==> src/rtl/alu_out_stage_pkg.sv <==
// Shared ALU definitions: output-buffer occupancy encodings and flag bit positions.
// Also provides the saturating helper used by the flushed-entry counter.
package alu_out_stage_pkg;

  typedef enum logic [1:0] {
    OCC_EMPTY = 2'd0,
    OCC_ONE   = 2'd1,
    OCC_FULL  = 2'd2
  } occ_e;

  localparam int FLAG_N = 3;
  localparam int FLAG_Z = 2;
  localparam int FLAG_C = 1;
  localparam int FLAG_V = 0;

  localparam int FLAGS_W = 4;
  localparam int DROP_W  = 8;

  function automatic logic [DROP_W-1:0] sat_add_drop(input logic [DROP_W-1:0] base,
                                                     input logic [1:0] inc);
    logic [DROP_W:0] sum;
    sum = {1'b0, base} + {{(DROP_W-1){1'b0}}, inc};
    return sum[DROP_W] ? {DROP_W{1'b1}} : sum[DROP_W-1:0];
  endfunction

endpackage

==> src/rtl/alu_flag_gen.sv <==
// Combinational {N,Z,C,V} flag generation for one ALU result word.
module alu_flag_gen
  import alu_out_stage_pkg::*;
#(
  parameter int ancho = 4
) (
  input  logic [ancho-1:0]   aluresult,
  input  logic               carry_in,
  input  logic               ovf_in,
  output logic [FLAGS_W-1:0] flags
);

  always_comb begin
    flags         = '0;
    flags[FLAG_N] = aluresult[ancho-1];
    flags[FLAG_Z] = (aluresult == '0);
    flags[FLAG_C] = carry_in;
    flags[FLAG_V] = ovf_in;
  end

endmodule

==> src/rtl/alu_out_stage.sv <==
// Two-entry output buffer for ALU results with flags captured at push time,
// synchronous flush with a saturating dropped-entry counter.
//
// state     | meaning
// OCC_EMPTY | no buffered entry, in_ready=1, out_valid=0
// OCC_ONE   | one entry at rd_ptr, in_ready=1, out_valid=1
// OCC_FULL  | both slots used, in_ready=0, out_valid=1
module alu_out_stage
  import alu_out_stage_pkg::*;
#(
  parameter int ancho = 4
) (
  input  logic                clk,
  input  logic                rst_n,
  input  logic                flush,
  input  logic                in_valid,
  output logic                in_ready,
  input  logic [ancho-1:0]    aluresult,
  input  logic                carry_in,
  input  logic                ovf_in,
  output logic                out_valid,
  input  logic                out_ready,
  output logic [ancho-1:0]    out_result,
  output logic [FLAGS_W-1:0]  out_flags,
  output logic [DROP_W-1:0]   drop_cnt
);

  occ_e                state_q;
  occ_e                state_d;
  logic                wr_ptr;
  logic                rd_ptr;
  logic                push;
  logic                pop;
  logic [1:0]          drop_inc;
  logic [FLAGS_W-1:0]  flags_new;
  logic [ancho-1:0]    data_q [2];
  logic [FLAGS_W-1:0]  flag_q [2];
  logic [DROP_W-1:0]   drop_q;

  alu_flag_gen #(
    .ancho (ancho)
  ) u_flag_gen (
    .aluresult (aluresult),
    .carry_in  (carry_in),
    .ovf_in    (ovf_in),
    .flags     (flags_new)
  );

  // Handshake decoded from registered state only; no out_ready -> in_ready path.
  assign in_ready  = (state_q != OCC_FULL);
  assign out_valid = (state_q == OCC_ONE) || (state_q == OCC_FULL);
  assign push      = in_valid && in_ready;
  assign pop       = out_valid && out_ready;
  assign drop_inc  = 2'(state_q) + {1'b0, push};

  always_ff @(posedge clk or negedge rst_n) begin
    if (!rst_n) begin
      state_q <= OCC_EMPTY;
    end else begin
      state_q <= state_d;
    end
  end

  always_comb begin
    state_d = state_q;
    if (flush) begin
      state_d = OCC_EMPTY;
    end else begin
      case (state_q)
        OCC_EMPTY: if (push) state_d = OCC_ONE;
        OCC_ONE: begin
          if (push && !pop)      state_d = OCC_FULL;
          else if (pop && !push) state_d = OCC_EMPTY;
        end
        OCC_FULL:  if (pop) state_d = OCC_ONE;
        default:   state_d = OCC_EMPTY;
      endcase
    end
  end

  always_ff @(posedge clk or negedge rst_n) begin
    if (!rst_n) begin
      wr_ptr <= 1'b0;
      rd_ptr <= 1'b0;
      for (int i = 0; i < 2; i++) begin
        data_q[i] <= '0;
        flag_q[i] <= '0;
      end
    end else if (flush) begin
      wr_ptr <= 1'b0;
      rd_ptr <= 1'b0;
    end else begin
      if (push) begin
        data_q[wr_ptr] <= aluresult;
        flag_q[wr_ptr] <= flags_new;
        wr_ptr         <= ~wr_ptr;
      end
      if (pop) begin
        rd_ptr <= ~rd_ptr;
      end
    end
  end

  // A push attempted in the flush cycle counts as dropped too.
  always_ff @(posedge clk or negedge rst_n) begin
    if (!rst_n) begin
      drop_q <= '0;
    end else if (flush) begin
      drop_q <= sat_add_drop(drop_q, drop_inc);
    end
  end

  assign drop_cnt   = drop_q;
  assign out_result = out_valid ? data_q[rd_ptr] : '0;
  assign out_flags  = out_valid ? flag_q[rd_ptr] : '0;

endmodule

==> config.mk <==
export PLATFORM = asap7
export DESIGN_NAME = alu_out_stage
export DESIGN_NICKNAME = d
export VERILOG_FILES = /design/src/rtl/alu_out_stage_pkg.sv /design/src/rtl/alu_flag_gen.sv /design/src/rtl/alu_out_stage.sv
export SDC_FILE = /design/constraint.sdc
export NUM_CORES = 1
export LEC_CHECK = 0
export BUFFER_PORTS_ARGS = -buffer_cell BUFx2_ASAP7_75t_R
export CELL_PAD_IN_SITES_DETAIL_PLACEMENT = 1
export CELL_PAD_IN_SITES_GLOBAL_PLACEMENT = 1
export CORE_ASPECT_RATIO = 0.7
export CORE_MARGIN = 3
export CORE_UTILIZATION = 48
export CORNER = BC
export CTS_BUF_LIST = BUFx16f_ASAP7_75t_R
export CTS_CLUSTER_DIAMETER = 25
export CTS_CLUSTER_SIZE = 8
export DETAILED_ROUTE_END_ITERATION = 8
export HOLD_SLACK_MARGIN = 3.0
export PLACE_DENSITY = 0.95
export SLEW_MARGIN = 15
export SYNTH_ARGS = -nofsm -noshare
export SYNTH_HDL_FRONTEND = slang
export SYNTH_SLANG_ARGS = --single-unit
==> constraint.sdc <==
# times in ps, capacitances in fF
create_clock -name clk -period 345 [get_ports clk]
set_input_delay 51.75 -clock clk [delete_from_list [all_inputs] [get_ports clk]]
set_output_delay 51.75 -clock clk [all_outputs]
set_load 0.5 [all_outputs]
Word level (Yosys, flattened, before mapping)
Cells that the tools add are included.
{"block": "totals", "wordCells": 61, "inputBits": 11, "out_inout_bits": 18, "regBits": 28}
{"block": "classes", "order_cmp": 3, "n_mux": 23, "n_reduce_logical": 14, "add_sub_neg": 2, "eq_ne": 6, "bitwise": 5}
{"operator": "2-to-1 mux 4 bit", "n": 9}
{"operator": "bitwise mux 8 bit", "n": 2}
{"operator": "2-to-1 mux 2 bit", "n": 5}
{"operator": "adder 8 x 2 -> 9 bit", "n": 1}
{"operator": "2-to-1 mux 8 bit", "n": 1}
{"operator": "inequality test 3 bit, second input constant", "n": 2}
{"operator": "one-hot mux 2 bit (3 select lines)", "n": 1}
{"operator": "logical AND 1 bit", "n": 5}
{"operator": "demux 4 bit (select 1 bit)", "n": 1}
{"operator": ">= comparator 2 bit, second input constant", "n": 2}
{"operator": "zero test 4 bit", "n": 1}
{"operator": "2-to-1 mux 1 bit", "n": 4}
{"operator": "inequality test 4 x 2 -> 1 bit, second input constant", "n": 1}
{"operator": "inverter 1 -> 2 bit", "n": 2}
{"operator": "nonzero test 2 bit", "n": 2}
{"operator": "inverter 1 bit", "n": 3}
{"operator": "AND reduction 3 bit", "n": 1}
{"operator": "adder 2 x 1 -> 2 bit", "n": 1}
{"operator": "equality test 2 x 1 -> 1 bit, second input constant", "n": 1}
{"operator": "equality test 2 bit, second input constant", "n": 1}
{"operator": "zero test 1 bit", "n": 2}
{"operator": "zero test 2 bit", "n": 1}
{"operator": "< comparator 2 x 1 -> 1 bit, second input constant", "n": 1}
{"operator": "inequality test 2 bit, second input constant", "n": 1}
{"operator": "2 further kinds", "n": 2}

Logic depth before layout (Yosys ltp)
Gate-level depths: netlist of the first run.
{"block": "logic_depth", "depth_word": 8, "depth_mapped": 9, "ltp_nobuf": 8}

Modules after synthesis
A second synthesis of the first run with hierarchy kept.
{"block": "unflattened", "cells_unflattened": 180, "area_unflattened_um2": 24.509}
{"module": "alu_out_stage", "seq_area_each_um2": 10.614, "cells_each": 175, "n_inst": 1, "area_per_inst_um2": 24.130}
{"module": "alu_flag_gen", "seq_area_each_um2": 0.000, "cells_each": 5, "n_inst": 1, "area_per_inst_um2": 0.379}

Least setup slack after synthesis of the first run
No wires, ideal clock.
{"block": "synth_timing", "kind": "reg2reg", "startpoint": "reg state_q[1]", "endpoint": "reg drop_q[5], in the netlist drop_cnt[5]", "setup_ps": 14.8, "required_time_ps": 330.2, "n_path_buf": 1, "path_slack_ps": 105.4, "path_stages_with_launch": 9, "period_less_slack_ps": 239.6, "arrival_ps": 224.8, "path_cell_list": "DFFASRHQNx1 -> AND3x1 -> OA21x2 -> BUFx3 -> FAx1 -> OR4x2 -> NOR3x1 -> OR4x1 -> OA211x2"}
{"block": "synth_via", "elab_chain_cells": 5}
{"element": "from (decl)", "line_no": "alu_out_stage.sv:28", "rtl": "occ_e state_q;"}
{"element": "from (signal assigned)", "line_no": "alu_out_stage.sv:60", "rtl": "state_q <= state_d;"}
{"element": "inequality test 2 bit", "line_no": "alu_out_stage.sv:50", "rtl": "assign in_ready = (state_q != OCC_FULL);"}
{"element": "logical AND 1 bit", "line_no": "alu_out_stage.sv:52", "rtl": "assign push = in_valid && in_ready;"}
{"element": "adder 2 x 1 -> 2 bit *", "line_no": "alu_out_stage.sv:54", "rtl": "assign drop_inc = 2'(state_q) + {1'b0, push};"}
{"element": "adder 8 x 2 -> 9 bit *", "line_no": "alu_out_stage_pkg.sv:22", "rtl": "sum = {1'b0, base} + {{(DROP_W-1){1'b0}}, inc};"}
{"element": "2-to-1 mux 8 bit *", "line_no": "alu_out_stage_pkg.sv:23", "rtl": "return sum[DROP_W] ? {DROP_W{1'b1}} : sum[DROP_W-1:0];"}
{"element": "to (signal assigned)", "line_no": "alu_out_stage.sv:109", "rtl": "drop_q <= sat_add_drop(drop_q, drop_inc);"}
{"element": "to (decl)", "line_no": "alu_out_stage.sv:38", "rtl": "logic [DROP_W-1:0] drop_q;"}
Every way passes the cells marked *; elsewhere a longest branch is shown, timed or not.
A chain may end at the register's enable or synchronous reset.

Final worst setup path of the first run
{"block": "layout_timing", "startpoint": "reg state_q[0]", "endpoint": "reg drop_q[5], in the netlist drop_cnt[5]"}
The elaborated chain is that of the path after synthesis.

==> results of run 1 <==
==> cell families (layout without fill, tap and decap cells) <==
family	count (synthesis)	count (layout)
other cells	1	26
flops	26	26
simple gates	55	55
fa+ha+maj	1	1
compound gates	40	40
buf+inv	31	54
xor+xnor	4	4
==> stage by stage <==
stage	hold WS [ps]	setup WS (ps)	util [%]	instances	cell area, sq um
floorplan	34.8	105	-	183	23.2
global placement	53.2	92.1	58.5	242	25.4
detailed placement	52.7	87.8	58.5	242	25.4
CTS	35.4	84.4	60.9	246	26.4
global route	35.9	77.7	60.9	246	26.4
finish	33.4	81.8	60.9	246	26.4
==> worst register-to-register path: cells and delay by family (launching register included) <==
family                   cells  stage delay, ps
AND/OR/NAND/NOR              4              91
AO/OA/AOI/OAI                1              27
XOR/XNOR                     1              31
flip-flops                   1              65
buffers and inverters        1              15
adder cells (fa/ha/maj)      1              31
==> worst paths after layout <==
path	start	endpoint	depth (start not counted)
setup / recovery	state_q[0]	drop_cnt[5]	8
hold / removal	rst_n	data_q[6]	1
setup reg to reg	state_q[0]	drop_cnt[5]	8
hold reg to reg	data_q[0]	data_q[0]	2
max in group asynchronous	rst_n	flag_q[1]	1
min in group clk	ovf_in	flag_q[0]	2
==> cell usage in the layout (no fill, tap or decap), types with 2 or more instances in the layout <==
master and count:
BUFx2 28, DFFASRHQNx1 26, TIEHIx1 26, INVx1 19
NOR2x1 16, AO21x1 15, NAND2x1 13, OA211x2 8
AO21x2 6, OA21x2 5, AND2x2 5, AND3x1 4
OR2x2 4, OR3x1 4, XNOR2x2 3, OR4x1 3
AOI21x1 3, BUFx16f 3, INVx2 2, AND4x2 2
NOR3x1 2
==> power by group <==
part,internal [mW],switching (mW)
registers,0.136,0.0333
clock network,0.0810,0.0440
logic,0.0802,0.0683
==> registers in the layout (all words and copies together), names as in the netlist <==
| signal | count |
|---|---|
| data_q | 8 |
| rd_ptr | 1 |
| flag_q | 6 |
| wr_ptr | 1 |
| drop_cnt | 8 |
| state_q | 2 |
==> per-layer routing <==
metal	GRT usage, %	wire length [um]	up-vias
M3	8.07	271	78
M1	-	-	581
M4	2.06	47	21
M2	7.93	189	916
M5	1.60	36	0
M7	0	0	-
M6	0	0	0
==> Yosys cell counts (all sizes together) <==
cell and number:
AND2 5, AND3 4, AND4 2, AO21 21, AO22 1, AOI21 3
BUF 9, DFFASRHQN 26, FA 1, INV 22, NAND2 14, NOR2 16
NOR3 2, OA21 5, OA211 8, OA31 1, OAI21 1, OR2 4
OR3 4, OR4 4, TIEHI 1, XNOR2 3, XOR2 1
==> cell type report <==
class / instances / area [sq um] / area share (%)
Clock buffer: 3 / 0.962 / 3.64
Clock inverter: 1 / 0.0729 / 0.276
Inverter: 22 / 1.04 / 3.91
Multi-Input combinational cell: 100 / 10.2 / 38.5
Sequential cell: 26 / 9.86 / 37.3
Tap cell: 40 / 1.17 / 4.41
Tie cell: 26 / 1.14 / 4.30
Timing Repair Buffer: 28 / 2.04 / 7.72
==> metrics.txt, run 1 <==
final setup fails 0; CTS resizes 0; Worst Max-Slew Pin Slew 105 ps; Synth area leaders DFFASRHQNx1 (45%), NOR2x1 (6.3%), AO21x1 (5.9%); routability-driven placement congestion ratio 0.533; simple-gate portion of the synthesized area 23.3%; Power Density 16700 nW/um^2; chip height 11.7 um; Net count, final 219; headroom to the max-slew limit 67.3%; CTS max path bufs 2; vias in the first global route 1532; Routed WL 545 um; post-synthesis xor/xnor area fraction 2.91%; first-pass GRT wire length 846 um; Synth area leader DFFASRHQNx1; max_cap viols 0; largest net degree at the start of global routing 27; Crit. End Element flip-flop; Critical Path RT 370 ps; startpoint types flip-flop; die area 165 sq um; outcome finished, final reports clean; TritonCTS clock tree built; DR WL/cell 2.22 um; Yosys cell types 30; fmax 3800 MHz; Mean Syn Cell Area 0.140 sq um; share of post-route cells with drive strength above 1 35.0%; post-synth top area share 44.6%; Post-CTS Hold Buffers 0; synthesis-to-finish area growth 19.8%; # IOs 29; grt total ovfl 0; Max stage delay on crit path 65 ps; number of DRC violations after detailed-routing iteration 0 51; crit-path max FO 7; Initial Util 50.8%; Clock Latency Late Sink 29 ps; Syn Std Cell Area 22.1 sq um; fin crit period 263 ps; P_leak 13.2 nW; Clock Sinks 26; period utilisation layout 76.3%; PnR Total Power 443 uW; CP delay by family, top simple AND/OR/NAND/NOR gates; largest family of logic cells by synthesized area simple AND/OR/NAND/NOR gates; DP HPWL 389 um; Worst Path Buf+Inv 1; Critical Path, Cell by Cell INVx2 > AND2x2 > XNOR2x2 > FAx1 > OR4x2 > NOR3x1 > OR4x1 > OA211x2; DRT Pass-1 Iters 2; adder-cell share of the synthesized area 0.925%; critical path type flip-flop to flip-flop; Pins Over Slew Limit 0; Synth warnings 1; cells after synthesis 158; arrival time at the worst endpoint 288 ps; worst reg2reg setup slack 82 ps; Total GRT Usage 4.03%; CTS clk-pin slew, worst paths 10 ps; Total Neg Setup Slack 0 ps; CTS H-tree depth 1; DRT antenna net count 0; Compound-Gate Fraction of Synth Area 19.0%; port bufs 28; post-synthesis sequential element count 26; Worst path slowest cell DFFASRHQNx1; register area share after synthesis 44.6%; setup bufs post-CTS 0; core area 43.4 sq um; Diodes inserted 0; root buf cell BUFx16f; CTS buffer count 3; Worst IR Drop VDD 5570 uV; Final Hold Vio Count 0; Die Wd 14.1 um; Setup Skew 1.48 ps; Post-route DRC 0; vias per inst 6.49; Filler cells 340; detailed-route via count 1596; Worst Hold Class input port to async pin; Rows 20; RSZ-0062 raised after global routing no
No activity file was read; power rests on OpenSTA's default activity.
==> run 2, diff against run 1 <==
Settings changed: ABC_AREA set to 1, CORE_UTILIZATION 48 to 41, PLACE_DENSITY 0.95 to 0.86.
Clock period 345 ps to 211 ps, I/O delays scaled along.
==> run 2 against run 1 <==
The run now ends with negative setup slack unresolved. Clock skew up 1.0 ps. Via count up 3.5%. Combinational power up 110%. Utilization down 5.7 points.
==> metrics.txt, run 2 <==
outcome finished, violations left; failing checks negative setup slack; fin cells 272; CTS clk-pin slew, worst paths 12 ps; synthesis-to-finish area growth 25.9%; M4 Track Usage GR 1.50%; TritonCTS clock tree built; fmax 4710 MHz; Die Wd 15.0 um; startpoint types flip-flop; PnR Total Power 824 uW; commonest non-fill, non-tap cell in the layout NOR2x1; root buf cell BUFx16f; port bufs 28; area post-placement 27.6 sq um; Total GRT Usage 3.45%; internal power 543 uW; grt peak-use layer M2; core area 52.9 sq um; placed cell count 264; register area share after synthesis 42.5%; CTS H-tree depth 1; critical path type flip-flop to output port; # IOs 29; Worst IR Drop VDD 11500 uV; final instance area 29.2 sq um; grt total ovfl 0; Critical Path Source state_q[0]; number of DRC violations after detailed-routing iteration 0 43; Rows 22; crit-path max FO 5; R2R Path Start state_q[0]; max_cap viols 0; Clock Sinks 26; Synth area leader DFFASRHQNx1; Power Density 28200 nW/um^2; P_leak 15.3 nW; most frequent cells in the layout NOR2x1 (33), BUFx2 (28), DFFASRHQNx1 (26), TIEHIx1 (26); post-synthesis sequential element count 26; detailed-route via count 1652; Filler cells 390; M3 Track Usage GR 6.40%; Post-synth top cells NOR2x1 (33), DFFASRHQNx1 (26), AO21x1 (16), INVx1 (16), NAND2x1 (13); Post-CTS Hold Buffers 0; period utilisation layout 101%; Mean Syn Cell Area 0.142 sq um; post-synth top area share 42.5%; arrival time at the worst endpoint 181 ps; Clk pwr share 24.6%; pre-CTS WS -0.790 ps; Critical Path RT 179 ps; chip height 12.3 um; DR WL/cell 1.93 um; Worst Hold Class input port to async pin; CTS max path bufs 2; cells after synthesis 163; Worst Max-Slew Pin Slew 93.1 ps; Post-synth ARST share 100%; Final Hold Vio Count 0; Top FF cell, synth DFFASRHQNx1; Post-route DRC 0; die area 184 sq um; first-pass GRT wire length 815 um; DRT antenna net count 0; vias per inst 6.07; final setup fails 4; Util after Layout 55.1%; combinational share of power 38.7%; sw frac 34.2%; DRT Pass-1 Iters 2; largest net degree at the start of global routing 27; CTS buffer count 3; Yosys cell types 31; Setup Skew 2.52 ps; Diodes inserted 0; headroom to the max-slew limit 70.9%; Pins Over Slew Limit 0; M2 usage 7.55%; fin crit period 212 ps; most frequent cell after synthesis NOR2x1; Initial Util 43.8%; setup slack after layout -1.23 ps; DP HPWL 401 um; Syn Std Cell Area 23.2 sq um; RSZ-0062 raised after global routing yes; Crit. End Element output port; P_sw 281 uW; Synth area leaders DFFASRHQNx1 (43%), NOR2x1 (12%), AO21x1 (6.0%); Clock Latency Late Sink 30 ps; Routed WL 524 um; Net count, final 241; vias in the first global route 1586; Synth warnings 1; part of the power in registers 36.7%; R2R cell count 9; routability-driven placement congestion ratio 0.535; share of post-route cells with drive strength above 1 33.8%
## run 2: worst max-delay path: stages (launching register included)
cell	delay (ps)
DFFASRHQNx1	53
INVx6	10
BUFx4f	18
NOR2x2	11
INVx3	10
NAND2x2	13
OA21x2	19
BUFx2	13
## run 2: cells by family after synthesis
logic type | count (synthesis) | synth area share [%]
AND/OR/NAND/NOR | 67 | 28.4
adder cells (fa/ha/maj) | 1 | 0.881
XOR/XNOR | 6 | 4.15
other | 1 | 0.189
buffers and inverters | 26 | 8.50
AO/OA/AOI/OAI | 36 | 15.4
flip-flops | 26 | 42.5
## run 2: layer usage
metal	routed length, um	up-vias
M3	240	93
M6	0	0
M4	48	22
M1	-	626
M2	203	911
M7	0	-
M5	31	0
## run 2: metrics by stage
stage          hold WS, ps  TNS [ps]
4_1_cts               15.5     -1.26
2_1_floorplan         14.7      -106
6_report              10.1     -3.36
3_3_place_gp          46.8         0
5_1_grt               11.2     -52.3
3_5_place_dp          47.4    -0.790
## run 2: final cells by class
| class | instances | area (sq um) | share of cell area, % |
|---|---|---|---|
| clock inverters | 1 | 0.0729 | 0.250 |
| repair buffers | 41 | 3.21 | 11.0 |
| tie cells | 26 | 1.14 | 3.90 |
| multi-input cells | 111 | 11.6 | 39.8 |
| inverters | 20 | 1.04 | 3.55 |
| clock buffers | 3 | 0.962 | 3.30 |
| flip-flops and latches | 26 | 9.86 | 33.8 |
| well taps | 44 | 1.28 | 4.40 |
## run 2: what timing repair did
item	in CTS	in global routing
pin swaps	4	2
setup endpoints to repair	13	14
cloned	1	0
setup buffers	3	0
resized for setup	3	1
## run 2: path summary, 6_finish.rpt
check,end,slack (ps)
min in group clk,flag_q[1],16
worst max-delay path,out_result[3],-1
worst min-delay path,flag_q[1],10
max in group asynchronous,data_q[3],176
worst min register to register,flag_q[6],50
worst max register to register,drop_cnt[5],-0.5
## run 2: power by group through the flow
| stage | Combinational (mW) | Clock (mW) | Sequential (mW) |
|---|---|---|---|
| after CTS | 0.323 | 0.204 | 0.302 |
| after detailed placement | 0.315 | 0 | 0.305 |
| after global placement | 0.311 | 0 | 0.304 |
| final | 0.319 | 0.203 | 0.302 |
| after floorplan | 0.234 | 0 | 0.298 |
| after global routing | 0.336 | 0.209 | 0.306 |
==> run 3, diff against run 2 <==
Settings changed: CORE_MARGIN 3 to 1.5, CORE_UTILIZATION 41 to 40, PLACE_DENSITY 0.86 to 0.85.
==> run 3 against run 2 <==
The flow still finishes with violations (negative setup slack). Die area down 38%. Fmax about the same. Cell area up 1.3%. Power up 0.20%. Non-clock buffer count up 3. Via count up 0.97%. Wire length down 5.3%. Sequential power about the same. Flip-flop and latch count unchanged. Critical path depth up 2. Sequential share of layout area down 0.43 points. Count of clock-buffer cells in the layout unchanged.
==> metrics.txt, run 3 (synthesis results as in run 2) <==
outcome finished, violations left; failing checks negative setup slack; fin crit period 212 ps; headroom to the max-slew limit 72.7%; Net count, final 244; CTS clk-pin slew, worst paths 10 ps; Rows 23; final setup fails 4; final instance area 29.6 sq um; Diodes inserted 0; placed cell count 266; synthesis-to-finish area growth 27.6%; detailed-route via count 1668; critical path type flip-flop to flip-flop; port bufs 28; commonest non-fill, non-tap cell in the layout NOR2x1; P_leak 15.7 nW; routability-driven placement congestion ratio 0.533; CTS buffer count 3; Worst path slowest cell DFFASRHQNx1; Initial Util 41.1%; chip height 9.37 um; Crit. End Element flip-flop; Clock Latency Late Sink 29 ps; R2R cell count 9; Post-CTS Hold Buffers 0; core area 56.3 sq um; Max stage delay on crit path 53 ps; most frequent cells in the layout NOR2x1 (32), BUFx2 (28), DFFASRHQNx1 (26), TIEHIx1 (26); Routed WL 496 um; Post-route DRC 0; number of DRC violations after detailed-routing iteration 0 20; Pins Over Slew Limit 0; Worst IR Drop VDD 9320 uV; Total Neg Setup Slack -1.87 ps; RSZ-0062 raised after global routing yes; DRT antenna net count 0; pre-CTS WS -5.16 ps; largest net degree at the start of global routing 27; DRT Pass-1 Iters 2; die area 113 sq um; max_cap viols 0; Critical Path, Cell by Cell INVx6 > NAND2x2 > XOR2x2 > FAx1 > INVx1 > AND4x1 > AND2x4 > NAND2x2 > NAND3x1; Final Hold Vio Count 0; Critical Path RT 226 ps; DP HPWL 364 um; Worst Path Buf+Inv 2; Power Density 27900 nW/um^2; worst reg2reg setup slack -1 ps; Worst Hold Class input port to async pin; Util after Layout 52.5%; CTS H-tree depth 1; PnR Total Power 825 uW; share of post-route cells with drive strength above 1 35.1%; vias in the first global route 1586; Fin Hold WS 13.1 ps; period utilisation layout 101%; fmax 4710 MHz; CP delay by family, top simple AND/OR/NAND/NOR gates; TritonCTS clock tree built; DR WL/cell 1.79 um; startpoint types flip-flop; crit-path max FO 6; most used cell, CP NAND2x2; setup slack after layout -1.17 ps; root buf cell BUFx16f; Filler cells 401; fin cells 277; Setup Skew 1.96 ps; arrival time at the worst endpoint 227 ps; vias per inst 6.02; # IOs 29; area post-placement 27.7 sq um; Clock Sinks 26; grt total ovfl 0; first-pass GRT wire length 791 um; CP Depth 9; Worst Max-Slew Pin Slew 87.3 ps; Die Wd 12.1 um; Total GRT Usage 5.35%; CTS max path bufs 2
-- run 3: changes by cell type in the layout (fill, tap and decap cells not counted) --
cell / before / now
NOR2x2: 1 / 2
NOR2x1: 33 / 32
BUFx3: 12 / 15
-- run 3: final cells by class --
| type | instances | area, sq um | share of cell area (%) |
|---|---|---|---|
| Clock buffer | 3 | 0.962 | 3.26 |
| Timing Repair Buffer | 44 | 3.47 | 11.7 |
| Sequential cell | 26 | 9.86 | 33.3 |
| Multi-Input combinational cell | 111 | 11.7 | 39.5 |
| Tie cell | 26 | 1.14 | 3.85 |
| Inverter | 20 | 1.04 | 3.50 |
| Tap cell | 46 | 1.34 | 4.54 |
| Clock inverter | 1 | 0.0729 | 0.247 |
-- run 3: what timing repair did --
action,4_1_cts,5_1_grt
pin swaps,6,3
endpoints found under the setup margin,14,14
gates cloned,1,0
endpoints found under the hold margin,0,0
setup buffers,4,2
resized for setup,4,1
-- run 3: final timing paths --
check / startpoint / endpoint
hold / removal: rst_n / flag_q[4]
setup / recovery: state_q[0] / drop_cnt[5]
max in group asynchronous: rst_n / state_q[0]
min in group clk: ovf_in / flag_q[0]
setup reg to reg: state_q[0] / drop_cnt[5]
hold reg to reg: flag_q[6] / flag_q[6]
-- run 3: worst register-to-register path, delay by kind of cell, from the launching register on --
kind | cells | stage delay (ps)
adders and majority gates | 1 | 14
buffers and inverters | 2 | 24
DFF | 1 | 53
and+or+nand+nor | 5 | 80
xor gates and xnor gates | 1 | 27
-- run 3: routing by layer --
layer	global-route usage, %	vias up	wire (um)
M2	12.5	909	194
M7	0	-	0
M6	0	0	0
M4	1.53	22	45
M1	-	632	-
M3	10.4	105	234
M5	1.58	0	21
-- run 3: report_power, final --
part | switching [mW] | internal [mW]
combinational | 0.153 | 0.168
clock | 0.0700 | 0.132
sequential | 0.0584 | 0.243
